==> config.mk <==
export PLATFORM = ihp-sg13g2
export DESIGN_NAME = boot_loader
export DESIGN_NICKNAME = d
export VERILOG_FILES = /design/src/rtl/boot_pkg.sv /design/src/rtl/boot_eeprom_reader.sv /design/src/rtl/boot_loader.sv
export SDC_FILE = /design/constraint.sdc
export NUM_CORES = 1
export LEC_CHECK = 0
export ABC_CLOCK_PERIOD_IN_PS = 2700
export BUFFER_PORTS_ARGS = -buffer_cell sg13g2_buf_2
export CAP_MARGIN = 20
export CORE_MARGIN = 20
export CORE_UTILIZATION = 24
export DETAILED_ROUTE_END_ITERATION = 12
export GPL_ROUTABILITY_DRIVEN = 0
export PLACE_DENSITY = 0.39
export SLEW_MARGIN = 20
export SYNTH_ARGS = -nofsm -noshare
export SYNTH_HDL_FRONTEND = slang
export SYNTH_HIERARCHICAL = 1
export SYNTH_SLANG_ARGS = --single-unit
export TNS_END_PERCENT = 20
==> constraint.sdc <==
create_clock -name CLK -period 2.7 [get_ports CLK]
set_input_delay 0.675 -clock CLK [delete_from_list [all_inputs] [get_ports CLK]]
set_output_delay 0.675 -clock CLK [all_outputs]
set_load 0.005 [all_outputs]
==> src/rtl/boot_pkg.sv <==
// Shared types and widths for the post-reset boot sequencer.
// Latency: n/a (declarations only).
// Backpressure: n/a.
package boot_pkg;

    localparam int BOOT_EEPROM_AW = 18;
    localparam int BOOT_ADDR_W    = 17;
    localparam int BOOT_DATA_W    = 8;

    typedef enum logic [2:0] {
        ST_IDLE,
        ST_READ,
        ST_SETUP,
        ST_WRITE,
        ST_HOLD,
        ST_CHECK,
        ST_FAIL,
        ST_DONE
    } boot_state_t;

    typedef enum logic [1:0] {
        RGN_SLICE,
        RGN_LOOKAHEAD,
        RGN_CONTROL
    } boot_region_t;

endpackage

==> src/rtl/boot_eeprom_reader.sv <==
// EEPROM read timing: output enable, wait-state counter and read-data latch.
// Latency: EEPROM_WAIT cycles from start; data latched on the edge that ends the last wait cycle.
// Backpressure: none; 'start' must only be pulsed while idle, 'done' pulses once per read.
module boot_eeprom_reader
    import boot_pkg::*;
#(
    parameter int EEPROM_WAIT = 3
) (
    input  logic                   clk,
    input  logic                   rst,
    input  logic                   start,
    input  logic [BOOT_DATA_W-1:0] eeprom_data,
    output logic                   n_oe,
    output logic [BOOT_DATA_W-1:0] data,
    output logic                   done
);

    localparam int CW = (EEPROM_WAIT > 1) ? $clog2(EEPROM_WAIT) : 1;
    localparam logic [CW-1:0] LAST_CNT = CW'(EEPROM_WAIT - 1);

    logic [CW-1:0]          cnt_q, cnt_d;
    logic                   n_oe_q, n_oe_d;
    logic [BOOT_DATA_W-1:0] data_q, data_d;

    // The read is active while output enable is low; the last wait cycle is the sample cycle.
    assign done = !n_oe_q && (cnt_q == LAST_CNT);
    assign n_oe = n_oe_q;
    assign data = data_q;

    // Next-state: open a read on start, count wait states, sample and close on the last one.
    always_comb begin
        cnt_d  = cnt_q;
        n_oe_d = n_oe_q;
        data_d = data_q;
        if (start) begin
            cnt_d  = '0;
            n_oe_d = 1'b0;
        end else if (done) begin
            cnt_d  = '0;
            n_oe_d = 1'b1;
            data_d = eeprom_data;
        end else if (!n_oe_q) begin
            cnt_d = cnt_q + 1'b1;
        end
    end

    // Registers, cleared immediately by reset.
    always_ff @(posedge clk or posedge rst) begin
        if (rst) begin
            cnt_q  <= '0;
            n_oe_q <= 1'b1;
            data_q <= '0;
        end else begin
            cnt_q  <= cnt_d;
            n_oe_q <= n_oe_d;
            data_q <= data_d;
        end
    end

endmodule

==> src/rtl/boot_loader.sv <==
// Post-reset sequencer copying the EEPROM boot image into the slice, lookahead and microcode SRAMs.
// Latency: EEPROM_WAIT+3 cycles per byte; N_BOOTED falls after the last byte (BOOT_CHECKSUM_EN adds a checksum read).
// Backpressure: none; the bootstrap bus is driven open-loop, all outputs registered.
module boot_loader
    import boot_pkg::*;
#(
    parameter int SLICE_DEPTH     = 131072,
    parameter int LOOKAHEAD_DEPTH = 65536,
    parameter int CONTROL_DEPTH   = 4096,
    parameter int EEPROM_WAIT     = 3
) (
    input  logic                      CLK,
    input  logic                      RST,
    output logic [BOOT_EEPROM_AW-1:0] EEPROM_ADDR,
    output logic                      EEPROM_N_OE,
    input  logic [BOOT_DATA_W-1:0]    EEPROM_DATA,
    output logic [BOOT_DATA_W-1:0]    DATA,
    output logic [BOOT_ADDR_W-1:0]    ADDR,
    output logic                      MLU_SLICE_N_WE,
    output logic                      MLU_LOOKAHEAD_N_WE,
    output logic                      CONTROL_N_WE,
    output logic                      N_BOOTED,
    output logic                      BOOT_ERR
);

    localparam bit HAS_S = (SLICE_DEPTH > 0);
    localparam bit HAS_L = (LOOKAHEAD_DEPTH > 0);
    localparam bit HAS_C = (CONTROL_DEPTH > 0);

`ifdef BOOT_CHECKSUM_EN
    localparam boot_state_t END_ST = ST_CHECK;
`else
    localparam boot_state_t END_ST = ST_DONE;
`endif

    boot_state_t               state_q, state_d;
    boot_region_t              region_q, region_d;
    logic [BOOT_ADDR_W-1:0]    addr_q, addr_d;
    logic [BOOT_EEPROM_AW-1:0] eaddr_q, eaddr_d;
    logic                      slice_n_we_q, slice_n_we_d;
    logic                      look_n_we_q, look_n_we_d;
    logic                      ctrl_n_we_q, ctrl_n_we_d;
    logic                      n_booted_q, n_booted_d;
    logic                      last_in_rgn;
    logic                      rd_start, rd_done;
`ifdef BOOT_CHECKSUM_EN
    logic [BOOT_DATA_W-1:0]    sum_q, sum_d, sum_next;
    logic                      boot_err_q, boot_err_d;
`endif

    boot_eeprom_reader #(
        .EEPROM_WAIT (EEPROM_WAIT)
    ) u_reader (
        .clk         (CLK),
        .rst         (RST),
        .start       (rd_start),
        .eeprom_data (EEPROM_DATA),
        .n_oe        (EEPROM_N_OE),
        .data        (DATA),
        .done        (rd_done)
    );

    // Detect the final offset of the region currently being written.
    always_comb begin
        last_in_rgn = 1'b0;
        case (region_q)
            RGN_SLICE:     last_in_rgn = ({15'd0, addr_q} == 32'(SLICE_DEPTH - 1));
            RGN_LOOKAHEAD: last_in_rgn = ({15'd0, addr_q} == 32'(LOOKAHEAD_DEPTH - 1));
            RGN_CONTROL:   last_in_rgn = ({15'd0, addr_q} == 32'(CONTROL_DEPTH - 1));
            default:       last_in_rgn = 1'b1;
        endcase
    end

    // Sequencer next-state: per-byte READ/SETUP/WRITE/HOLD, region advance skipping empty regions.
    always_comb begin
        state_d  = state_q;
        region_d = region_q;
        addr_d   = addr_q;
        eaddr_d  = eaddr_q;
`ifdef BOOT_CHECKSUM_EN
        sum_d    = sum_q;
        sum_next = sum_q + EEPROM_DATA;
`endif
        case (state_q)
            ST_IDLE: begin
                if (HAS_S) begin
                    region_d = RGN_SLICE;
                    state_d  = ST_READ;
                end else if (HAS_L) begin
                    region_d = RGN_LOOKAHEAD;
                    state_d  = ST_READ;
                end else if (HAS_C) begin
                    region_d = RGN_CONTROL;
                    state_d  = ST_READ;
                end else begin
                    state_d = END_ST;
                end
            end
            ST_READ: begin
                if (rd_done) begin
                    state_d = ST_SETUP;
`ifdef BOOT_CHECKSUM_EN
                    sum_d   = sum_next;
`endif
                end
            end
            ST_SETUP: state_d = ST_WRITE;
            ST_WRITE: state_d = ST_HOLD;
            ST_HOLD: begin
                // The image is linear across regions, so the EEPROM address never wraps.
                eaddr_d = eaddr_q + 1'b1;
                if (last_in_rgn) begin
                    addr_d = '0;
                    if (region_q == RGN_SLICE && HAS_L) begin
                        region_d = RGN_LOOKAHEAD;
                        state_d  = ST_READ;
                    end else if (region_q != RGN_CONTROL && HAS_C) begin
                        region_d = RGN_CONTROL;
                        state_d  = ST_READ;
                    end else begin
                        state_d = END_ST;
                    end
                end else begin
                    addr_d  = addr_q + 1'b1;
                    state_d = ST_READ;
                end
            end
`ifdef BOOT_CHECKSUM_EN
            ST_CHECK: begin
                if (rd_done) begin
                    state_d = (sum_next == '0) ? ST_DONE : ST_FAIL;
                end
            end
`endif
            default: state_d = state_q;
        endcase
    end

    // Registered outputs derived from the next state; a new EEPROM read opens on entry to READ/CHECK.
    always_comb begin
        rd_start     = (state_d == ST_READ || state_d == ST_CHECK) &&
                       !(state_q == ST_READ || state_q == ST_CHECK);
        slice_n_we_d = !(state_d == ST_WRITE && region_q == RGN_SLICE);
        look_n_we_d  = !(state_d == ST_WRITE && region_q == RGN_LOOKAHEAD);
        ctrl_n_we_d  = !(state_d == ST_WRITE && region_q == RGN_CONTROL);
        n_booted_d   = (state_d != ST_DONE);
`ifdef BOOT_CHECKSUM_EN
        boot_err_d   = (state_d == ST_FAIL);
`endif
    end

    // FSM and datapath registers; reset deasserts every strobe immediately.
    always_ff @(posedge CLK or posedge RST) begin
        if (RST) begin
            state_q      <= ST_IDLE;
            region_q     <= RGN_SLICE;
            addr_q       <= '0;
            eaddr_q      <= '0;
            slice_n_we_q <= 1'b1;
            look_n_we_q  <= 1'b1;
            ctrl_n_we_q  <= 1'b1;
            n_booted_q   <= 1'b1;
`ifdef BOOT_CHECKSUM_EN
            sum_q        <= '0;
            boot_err_q   <= 1'b0;
`endif
        end else begin
            state_q      <= state_d;
            region_q     <= region_d;
            addr_q       <= addr_d;
            eaddr_q      <= eaddr_d;
            slice_n_we_q <= slice_n_we_d;
            look_n_we_q  <= look_n_we_d;
            ctrl_n_we_q  <= ctrl_n_we_d;
            n_booted_q   <= n_booted_d;
`ifdef BOOT_CHECKSUM_EN
            sum_q        <= sum_d;
            boot_err_q   <= boot_err_d;
`endif
        end
    end

    assign EEPROM_ADDR        = eaddr_q;
    assign ADDR               = addr_q;
    assign MLU_SLICE_N_WE     = slice_n_we_q;
    assign MLU_LOOKAHEAD_N_WE = look_n_we_q;
    assign CONTROL_N_WE       = ctrl_n_we_q;
    assign N_BOOTED           = n_booted_q;
`ifdef BOOT_CHECKSUM_EN
    assign BOOT_ERR           = boot_err_q;
`else
    assign BOOT_ERR           = 1'b0;
`endif

endmodule

==> impl_metrics.toml, run 1 <==
[clocking]
clock-sinks = 55
htreeDepth = 3
clock_path_buffers = 2
cts_hold_buf = 0
root_buffer = "buf_8"
cts_buffers = 9
cts_setup_buffers = 0
insertion_delay_ns = 0.18
postCtsResizedCells = 0
clk_pin_slew_ns = 0.03
cts_tree = "built"

[place]
postPlaceCellArea_mm2 = 0.005416
io_buffers = 57
hpwl_mm = 7.564
dp_slack_ns = 0.5600

[synthesis]
yosysUniqueCellTypes = 33
netlist_area_mm2 = 0.004888
ys_seq_area_frac = 0.5512
post-synth-top-count-cell = "dfrbpq_1"
synth_top_area_frac = 0.5512
syn_nets = 279
synth_area_per_cell_um2 = 18.17
synth_top_cells_by_count = "dfrbpq_1, o21ai_1, nand2_1, xnor2_1, a21oi_1"
ys.flop_type = "dfrbpq_1"
synth_area_leaders = "dfrbpq_1, xnor2_1, o21ai_1"
syn_inst = 269
yosysTopAreaCell = "dfrbpq_1"
synth_seq_cells = 55
yosys_warnings = 4

[route]
drtIter0Drc = 84
wl_per_cell_um = 28.80
final_antenna_net_count = 0
drc = 0
drt_wl_total_mm = 9.791
drt-metal2-wl_mm = 5.614
vias_per_cell = 6.335
firstDrtPassIters = 4
vias = 2154
metal4_length_um = 122
wl_metal3_mm = 4.054

[sta]
finalCriticalPeriod_ns = 2.149
setup-tns-final_ns = 0
layout_setup_ws_ns = 0.5515
relSlewSlack = 0.7984
fmax_mhz = 465.4
fin_crit_sh = 0.7957
setup_viol = 0
drv_fanout = 0
slew_viol_final = 0
hold_viol = 0
worstMarginPinSlew_ns = 0.5054
skew_ns = 0.003443
rsz0062_at_grt = "false"

[run]
drv_cap = 0

[floorplanning]
nWellTaps = 0
die_x_um = 182.7
die-area_mm2 = 0.03338
io_pins = 59
rows = 37
start_util = 0.2460
die_h_um = 182.7
core-area_mm2 = 0.01987

[global_route]
globalRoutemetal3Util = 0.05935
grtUsagemetal2 = 0.1128
grt_usage = 0.04144
use_metal4 = 0
antenna_found_initial = 0
grt-ovfl-total = 0
grt_max_degree = 9
grt.busiest_layer = "Metal2"
grt_pass1_wl_mm = 15.61
grt_pass1_vias = 2196

[outcome]
status = "finished clean"

[critical_path]
worst-path-buf-inv = 0
cp-start-kind = "flop"
path_depth = 7
crit_required_ns = 2.76
cpLargestDelayFamily = "simple AND/OR/NAND/NOR gates"
path_cells = "and3_1, nand4_1, nor3_1, nor2b_1, a21oi_1, nor4_2, mux2_1"
cp.arrival_ns = 2.21
critPathMaxFanout = 8
endpoint_kind = "flop"
rr_worst_depth = 7
cp_slowest_stage_delay_ns = 0.47
cp_slowest_cell = "nor4_2"
setup.worst_path.class = "reg2reg"

[final_layout]
layout-drive-gt1-share = 0.2059
nets = 351
area_growth_pct = 15.26
final_util = 0.2835
diodes = 0
fin_area_mm2 = 0.005634

[hold_path]
hold_path_depth = 1
hold_class = "reg2reg"

[power_and_ir_drop]
peakVddDrop_v = 0.003629
powerDensity_mw_per_mm2 = 279.1
total_leakage_power_nw = 915.8
[report_power, final]
part | switching [mW] | internal, mW
Combinational | 0.0151 | 0.0103
Sequential | 0.00204 | 1.09
Clock | 0.203 | 0.247
[cell type report]
class | count | area [µm²]
inverters | 13 | 76.20
multi-input cells | 185 | 1983
fillers | 1329 | 14240
clock inverters | 1 | 5.443
repair buffers | 76 | 655.0
clock buffers | 9 | 212.3
flip-flops and latches | 55 | 2694
tie cells | 1 | 7.258
[flip-flops by register name, summed over array words and instances (netlist names), 2 cells and up]
signal / flops
u_reader/cnt_q: 2
ADDR: 17
EEPROM_ADDR: 18
state_q: 3
u_reader/data: 8
region_q: 2
[final timing paths]
| kind | endpoint | from | slack (ns) |
|---|---|---|---|
| setup / recovery | u_reader/data[3] | ADDR[0] | 0.55 |
| hold / removal | EEPROM_ADDR[17] | EEPROM_ADDR[17] | 0.28 |
| setup reg to reg | u_reader/data[3] | ADDR[0] | 0.55 |
| hold reg to reg | EEPROM_ADDR[17] | EEPROM_ADDR[17] | 0.28 |
| max in group asynchronous | ADDR[0] | RST | 1.34 |
| min in group asynchronous | u_reader/cnt_q[1] | RST | 0.78 |
[stage by stage]
stage | instances | total power [mW] | hold slack [ns]
3_5_place_dp | 330 | 1.134 | 0.2727
3_3_place_gp | 330 | 1.134 | 0.2700
2_1_floorplan | 269 | 1.118 | 0.2680
5_1_grt | 340 | 1.621 | 0.2884
4_1_cts | 340 | 1.592 | 0.2825
6_report | 340 | 1.573 | 0.2772
[routing by layer]
layer	vias up	part of all wire
Metal4	0	0.012
Metal5	-	0
Metal2	990	0.57
Metal1	1136	-
Metal3	28	0.41
[logic make-up (layout without fill, tap and decap cells)]
family | after synthesis | count (layout) | synth area share
other | 1 | 1 | 0.001485
AND/OR/NAND/NOR | 106 | 106 | 0.2108
AO/OA/AOI/OAI | 51 | 51 | 0.1043
flip-flops | 55 | 55 | 0.5512
buffers and inverters | 28 | 99 | 0.04157
multiplexers | 10 | 10 | 0.03712
XOR/XNOR | 18 | 18 | 0.05345
[worst reg2reg max path, stage delays in order (launching register included)]
cell	delay, ns
dfrbpq_1	0.25
and3_1	0.22
nand4_1	0.17
nor3_1	0.29
nor2b_1	0.20
a21oi_1	0.16
nor4_2	0.47
mux2_1	0.26
[cells in the final DEF (no fill, tap or decap), drive strengths merged]
cell type	synthesis	final
a21o	9	9
a21oi	14	14
a221oi	2	2
a22oi	2	2
and2	4	4
and3	5	5
and4	7	7
buf	15	85
dfrbpq	55	55
inv	13	14
mux2	10	10
nand2	21	21
nand2b	8	8
nand3	13	13
nand3b	1	1
nand4	8	8
nor2	14	14
nor2b	5	5
nor3	3	3
nor4	9	9
o21ai	24	24
or2	3	3
or3	1	1
or4	4	4
tielo	1	1
xnor2	16	16
xor2	2	2
(Power assumes the default switching activity.)
==> run 2, diff against run 1 <==
--- a/config.mk
+++ b/config.mk
@@ -5,7 +5,7 @@
 export SDC_FILE = /design/constraint.sdc
 export NUM_CORES = 1
 export LEC_CHECK = 0
-export ABC_CLOCK_PERIOD_IN_PS = 2700
+export ABC_CLOCK_PERIOD_IN_PS = 2100
 export BUFFER_PORTS_ARGS = -buffer_cell sg13g2_buf_2
 export CAP_MARGIN = 20
 export CORE_MARGIN = 20
==> constraint.sdc (replaced) <==
create_clock -name CLK -period 2.1 [get_ports CLK]
set_input_delay 0.525 -clock CLK [delete_from_list [all_inputs] [get_ports CLK]]
set_output_delay 0.525 -clock CLK [all_outputs]
set_load 0.005 [all_outputs]
==> run 2 against run 1 <==
Cell area is 0.68% higher. Die area stayed put. Core utilization is 0.19 points higher. Non-clock buffer count is 5 higher.
==> impl_metrics.toml, run 2 (synthesis gave the netlist of run 1 again) <==
[floorplanning]
rows = 37
die_x_um = 182.7
die_h_um = 182.7
io_pins = 59
nWellTaps = 0
start_util = 0.2460
core-area_mm2 = 0.01987
die-area_mm2 = 0.03338

[route]
drt_wl_total_mm = 10.02
drc = 0
wl_per_cell_um = 29.03
drt-metal2-wl_mm = 5.746
final_antenna_net_count = 0
vias_per_cell = 6.229
firstDrtPassIters = 4
drtIter0Drc = 75
vias = 2149
metal4_length_um = 50
wl_metal3_mm = 4.219

[sta]
setup_viol = 0
skew_ns = 0.003091
hold_viol = 0
fmax_mhz = 526.9
rsz0062_at_grt = "false"
setup-tns-final_ns = 0
worstMarginPinSlew_ns = 0.2427
relSlewSlack = 0.9032
slew_viol_final = 0
drv_fanout = 0
finalCriticalPeriod_ns = 1.898
fin_crit_sh = 0.9037
layout_setup_ws_ns = 0.2022

[place]
hpwl_mm = 7.705
dpl.cell_count = 335
dp_slack_ns = 0.1766
io_buffers = 57

[critical_path]
endpoint_kind = "flop"
cp-start-kind = "flop"
critPathMaxFanout = 8
cp.arrival_ns = 1.96
rr_worst_depth = 8
setup.worst_path.class = "reg2reg"
crit_required_ns = 2.16

[final_layout]
instances_no_fill = 345
layout_common_cells = "buf_2, dfrbpq_1, o21ai_1"
largest_reg_flops = 18
final_util = 0.2854
final_common_cell = "buf_2"
diodes = 0
area_growth_pct = 16.04
multiInputGateArea_mm2 = 0.001983
layout-drive-gt1-share = 0.2058
nets = 356
nFillCells = 1365
final-seq-area_mm2 = 0.002694

[run]
drv_cap = 0

[power_and_ir_drop]
peakVddDrop_v = 0.01448
powerDensity_mw_per_mm2 = 355.8
total_leakage_power_nw = 906.1

[clocking]
htreeDepth = 3
postCtsResizedCells = 0
cts_tree = "built"
clk_pin_slew_ns = 0.03
cts_buffers = 9
root_buffer = "buf_8"
cts_hold_buf = 0
insertion_delay_ns = 0.17
cts_setup_buffers = 0
clock_path_buffers = 2
clock-sinks = 55

[hold_path]
hold_path_depth = 1
hold_class = "reg2reg"

[global_route]
antenna_found_initial = 0
grt_pass1_wl_mm = 15.57
grt_usage = 0.04132
grt-ovfl-total = 0
grt_max_degree = 9
grt_pass1_vias = 2232

[outcome]
status = "finished clean"
## run 2: through the flow
| step | hold slack, ns | instance area [µm²] | power [mW] |
|---|---|---|---|
| CTS | 0.2810 | 5672 | 2.043 |
| floorplan | 0.2680 | 4888 | 1.438 |
| global route | 0.2922 | 5672 | 2.079 |
| finish | 0.2772 | 5672 | 2.018 |
| detailed placement | 0.2721 | 5454 | 1.458 |
| global placement | 0.2702 | 5454 | 1.458 |
## run 2: worst paths after layout
check	start	end	slack, ns
min	EEPROM_ADDR[17]	EEPROM_ADDR[17]	0.28
min reg2reg	EEPROM_ADDR[17]	EEPROM_ADDR[17]	0.28
max	ADDR[1]	u_reader/data[1]	0.20
min in group asynchronous	RST	u_reader/n_oe	0.64
max in group asynchronous	RST	ADDR[2]	0.94
max reg2reg	ADDR[1]	u_reader/data[1]	0.20
## run 2: power breakdown
group          switching [mW]  total (mW)  internal (mW)
Clock                   0.257       0.576          0.317
Sequential            0.00240        1.41           1.41
Combinational          0.0192      0.0327         0.0135
## run 2: worst max-delay path, cell delays in order, from the launching register on
cell and delay [ns]:
dfrbpq_1 0.23, and3_1 0.22, nand4_1 0.19, nor3_1 0.19, nor2b_1 0.18, a21oi_1 0.17
nor4_2 0.16, buf_1 0.23, mux2_1 0.21
## run 2: layout make-up
class	count	share of cell area
timing repair buffer	81	0.1222
clock buffer	9	0.03743
sequential	55	0.4750
multi-input combinational	185	0.3496
tie	1	0.001280
inverter	13	0.01344
clock inverter	1	0.0009597
## run 2: routing by layer
layer   up-vias  part of all wire  track usage
Metal5        -                 0            0
Metal4        0            0.0050            0
Metal3       13              0.42      0.06183
Metal2      996              0.57       0.1090
Metal1     1140                 -            -
==> run 3, diff against run 2 <==
--- a/config.mk
+++ b/config.mk
@@ -6,13 +6,13 @@
 export NUM_CORES = 1
 export LEC_CHECK = 0
 export ABC_CLOCK_PERIOD_IN_PS = 2100
-export BUFFER_PORTS_ARGS = -buffer_cell sg13g2_buf_2
 export CAP_MARGIN = 20
 export CORE_MARGIN = 20
 export CORE_UTILIZATION = 24
 export DETAILED_ROUTE_END_ITERATION = 12
+export DONT_BUFFER_PORTS = 1
 export GPL_ROUTABILITY_DRIVEN = 0
-export PLACE_DENSITY = 0.39
+export PLACE_DENSITY = 0.36
 export SLEW_MARGIN = 20
 export SYNTH_ARGS = -nofsm -noshare
 export SYNTH_HDL_FRONTEND = slang
==> run 3 against run 2 <==
Global-route usage fell by 0.12 points. Critical path depth unchanged. Clock-buffer cell count did not move. Final cell count is 16% lower. Combinational power shrank 35%. Routed wire length is 4.3% lower. Maximum frequency rose by 3.3%. First-iteration DRC count is 21% higher. Hold slack improved by 0.013 ns. Core utilization down 2.5 points. Sequential cell count did not move. Critical endpoint unchanged. Largest cell class unchanged. Highest routed layer unchanged.
==> impl_metrics.toml, run 3 (synthesis gave the netlist of run 1 again) <==
[place]
io_buffers = 0
dpl.cell_count = 280
hpwl_mm = 7.328

[floorplanning]
io_pins = 59
die_h_um = 182.7
nWellTaps = 0
die-area_mm2 = 0.03338
core-area_mm2 = 0.01987
start_util = 0.2460
rows = 37
die_x_um = 182.7

[global_route]
grtUsagemetal2 = 0.1014
grt-ovfl-total = 0
grt_pass1_wl_mm = 14.65
grt_usage = 0.04008
use_metal4 = 0
grt_pass1_vias = 2008
grt_max_degree = 9
grt.busiest_layer = "Metal2"
antenna_found_initial = 0
globalRoutemetal3Util = 0.06328

[clocking]
htreeDepth = 3
clk_pin_slew_ns = 0.03
root_buffer = "buf_8"
cts_tree = "built"
insertion_delay_ns = 0.18
cts_setup_buffers = 0
clock-sinks = 55
clock_path_buffers = 2
cts_buffers = 9

[critical_path]
setup.worst_path.class = "reg2reg"
crit_required_ns = 2.16
cp.arrival_ns = 1.90
cp-start-kind = "flop"
critPathMaxFanout = 8
endpoint_kind = "flop"

[sta]
drv_fanout = 0
hold_viol = 0
worstMarginPinSlew_ns = 0.4477
slew_viol_final = 0
skew_ns = 0.002937
finalCriticalPeriod_ns = 1.836
setup_viol = 0
rsz0062_at_grt = "false"
fmax_mhz = 544.6
fin_crit_sh = 0.8744
relSlewSlack = 0.8215
setup-tns-final_ns = 0

[final_layout]
nFillCells = 1337
largest_reg_flops = 18
layout_common_cells = "dfrbpq_1, o21ai_1, buf_1"
multiInputGateArea_mm2 = 0.001983
final_common_cell = "dfrbpq_1"
nets = 301
instances_no_fill = 290
area_growth_pct = 5.828
diodes = 0
final-seq-area_mm2 = 0.002694
layout-drive-gt1-share = 0.05517

[power_and_ir_drop]
peakVddDrop_v = 0.004875
total_leakage_power_nw = 938.7
powerDensity_mw_per_mm2 = 387.8

[route]
drc = 0
drt_wl_total_mm = 9.591
final_antenna_net_count = 0
firstDrtPassIters = 4
drtIter0Drc = 91
vias = 1951
vias_per_cell = 6.728
wl_per_cell_um = 33.07

[run]
drv_cap = 0

[outcome]
status = "finished clean"

[hold_path]
hold_class = "reg2reg"
[run 3: cell types whose count changed in the layout (fill, tap and decap cells not counted), sizes merged]
cell	before	now
buf	90	35
[run 3: stage by stage]
stage,utilization,hold slack (ns),power (mW),instance area (µm²),setup WS (ns)
4_1_cts,0.2602,0.3014,2.033,5171,0.1498
3_3_place_gp,0.2493,0.2952,1.448,4953,0.1846
5_1_grt,0.2603,0.3074,2.071,5173,0.07581
3_5_place_dp,0.2493,0.2927,1.448,4953,0.1454
2_1_floorplan,-,0.2680,1.438,4888,0.2461
6_report,0.2603,0.2907,2.006,5173,0.2637
[run 3: path summary, 6_finish.rpt]
kind                            startpoint                  to  slack (ns)  cells after the start
max                                ADDR[2]    u_reader/data[1]        0.26                      8
min                        EEPROM_ADDR[17]     EEPROM_ADDR[17]        0.29                      1
max reg2reg                        ADDR[2]    u_reader/data[1]        0.26                      8
min reg2reg                EEPROM_ADDR[17]     EEPROM_ADDR[17]        0.29                      1
max in group asynchronous              RST            ADDR[15]        1.07                      4
min in group asynchronous              RST  MLU_LOOKAHEAD_N_WE        0.50                      1
[run 3: critical path, cell delays in order, from the launching register on]
cell and delay [ns]:
dfrbpq_1 0.24, and3_1 0.24, nand4_1 0.19, nor3_1 0.17, nor2b_1 0.17, a21oi_1 0.18
nor4_2 0.17, buf_2 0.18, mux2_1 0.19
[run 3: cell type report]
type / count / area share
Sequential cell: 55 / 0.5209
Multi-Input combinational cell: 185 / 0.3834
Clock buffer: 9 / 0.04104
Timing Repair Buffer: 26 / 0.03753
Inverter: 13 / 0.01473
Tie cell: 1 / 0.001403
Clock inverter: 1 / 0.001052
[run 3: repair_timing]
item,in CTS,in global routing
gates resized for setup,0,1
hold buffers,0,0
endpoints found under the setup margin,0,8
[run 3: layer usage]
layer	up-vias	wire length, µm
Metal1	1033	-
Metal5	-	0
Metal4	0	40
Metal3	12	4293
Metal2	906	5257
[run 3: where the power goes]
part	switching (mW)	total, mW	internal, mW
registers	0.00380	1.41	1.41
clock network	0.255	0.573	0.317
logic	0.0152	0.0214	0.00620
total	0.274	2.01	1.73
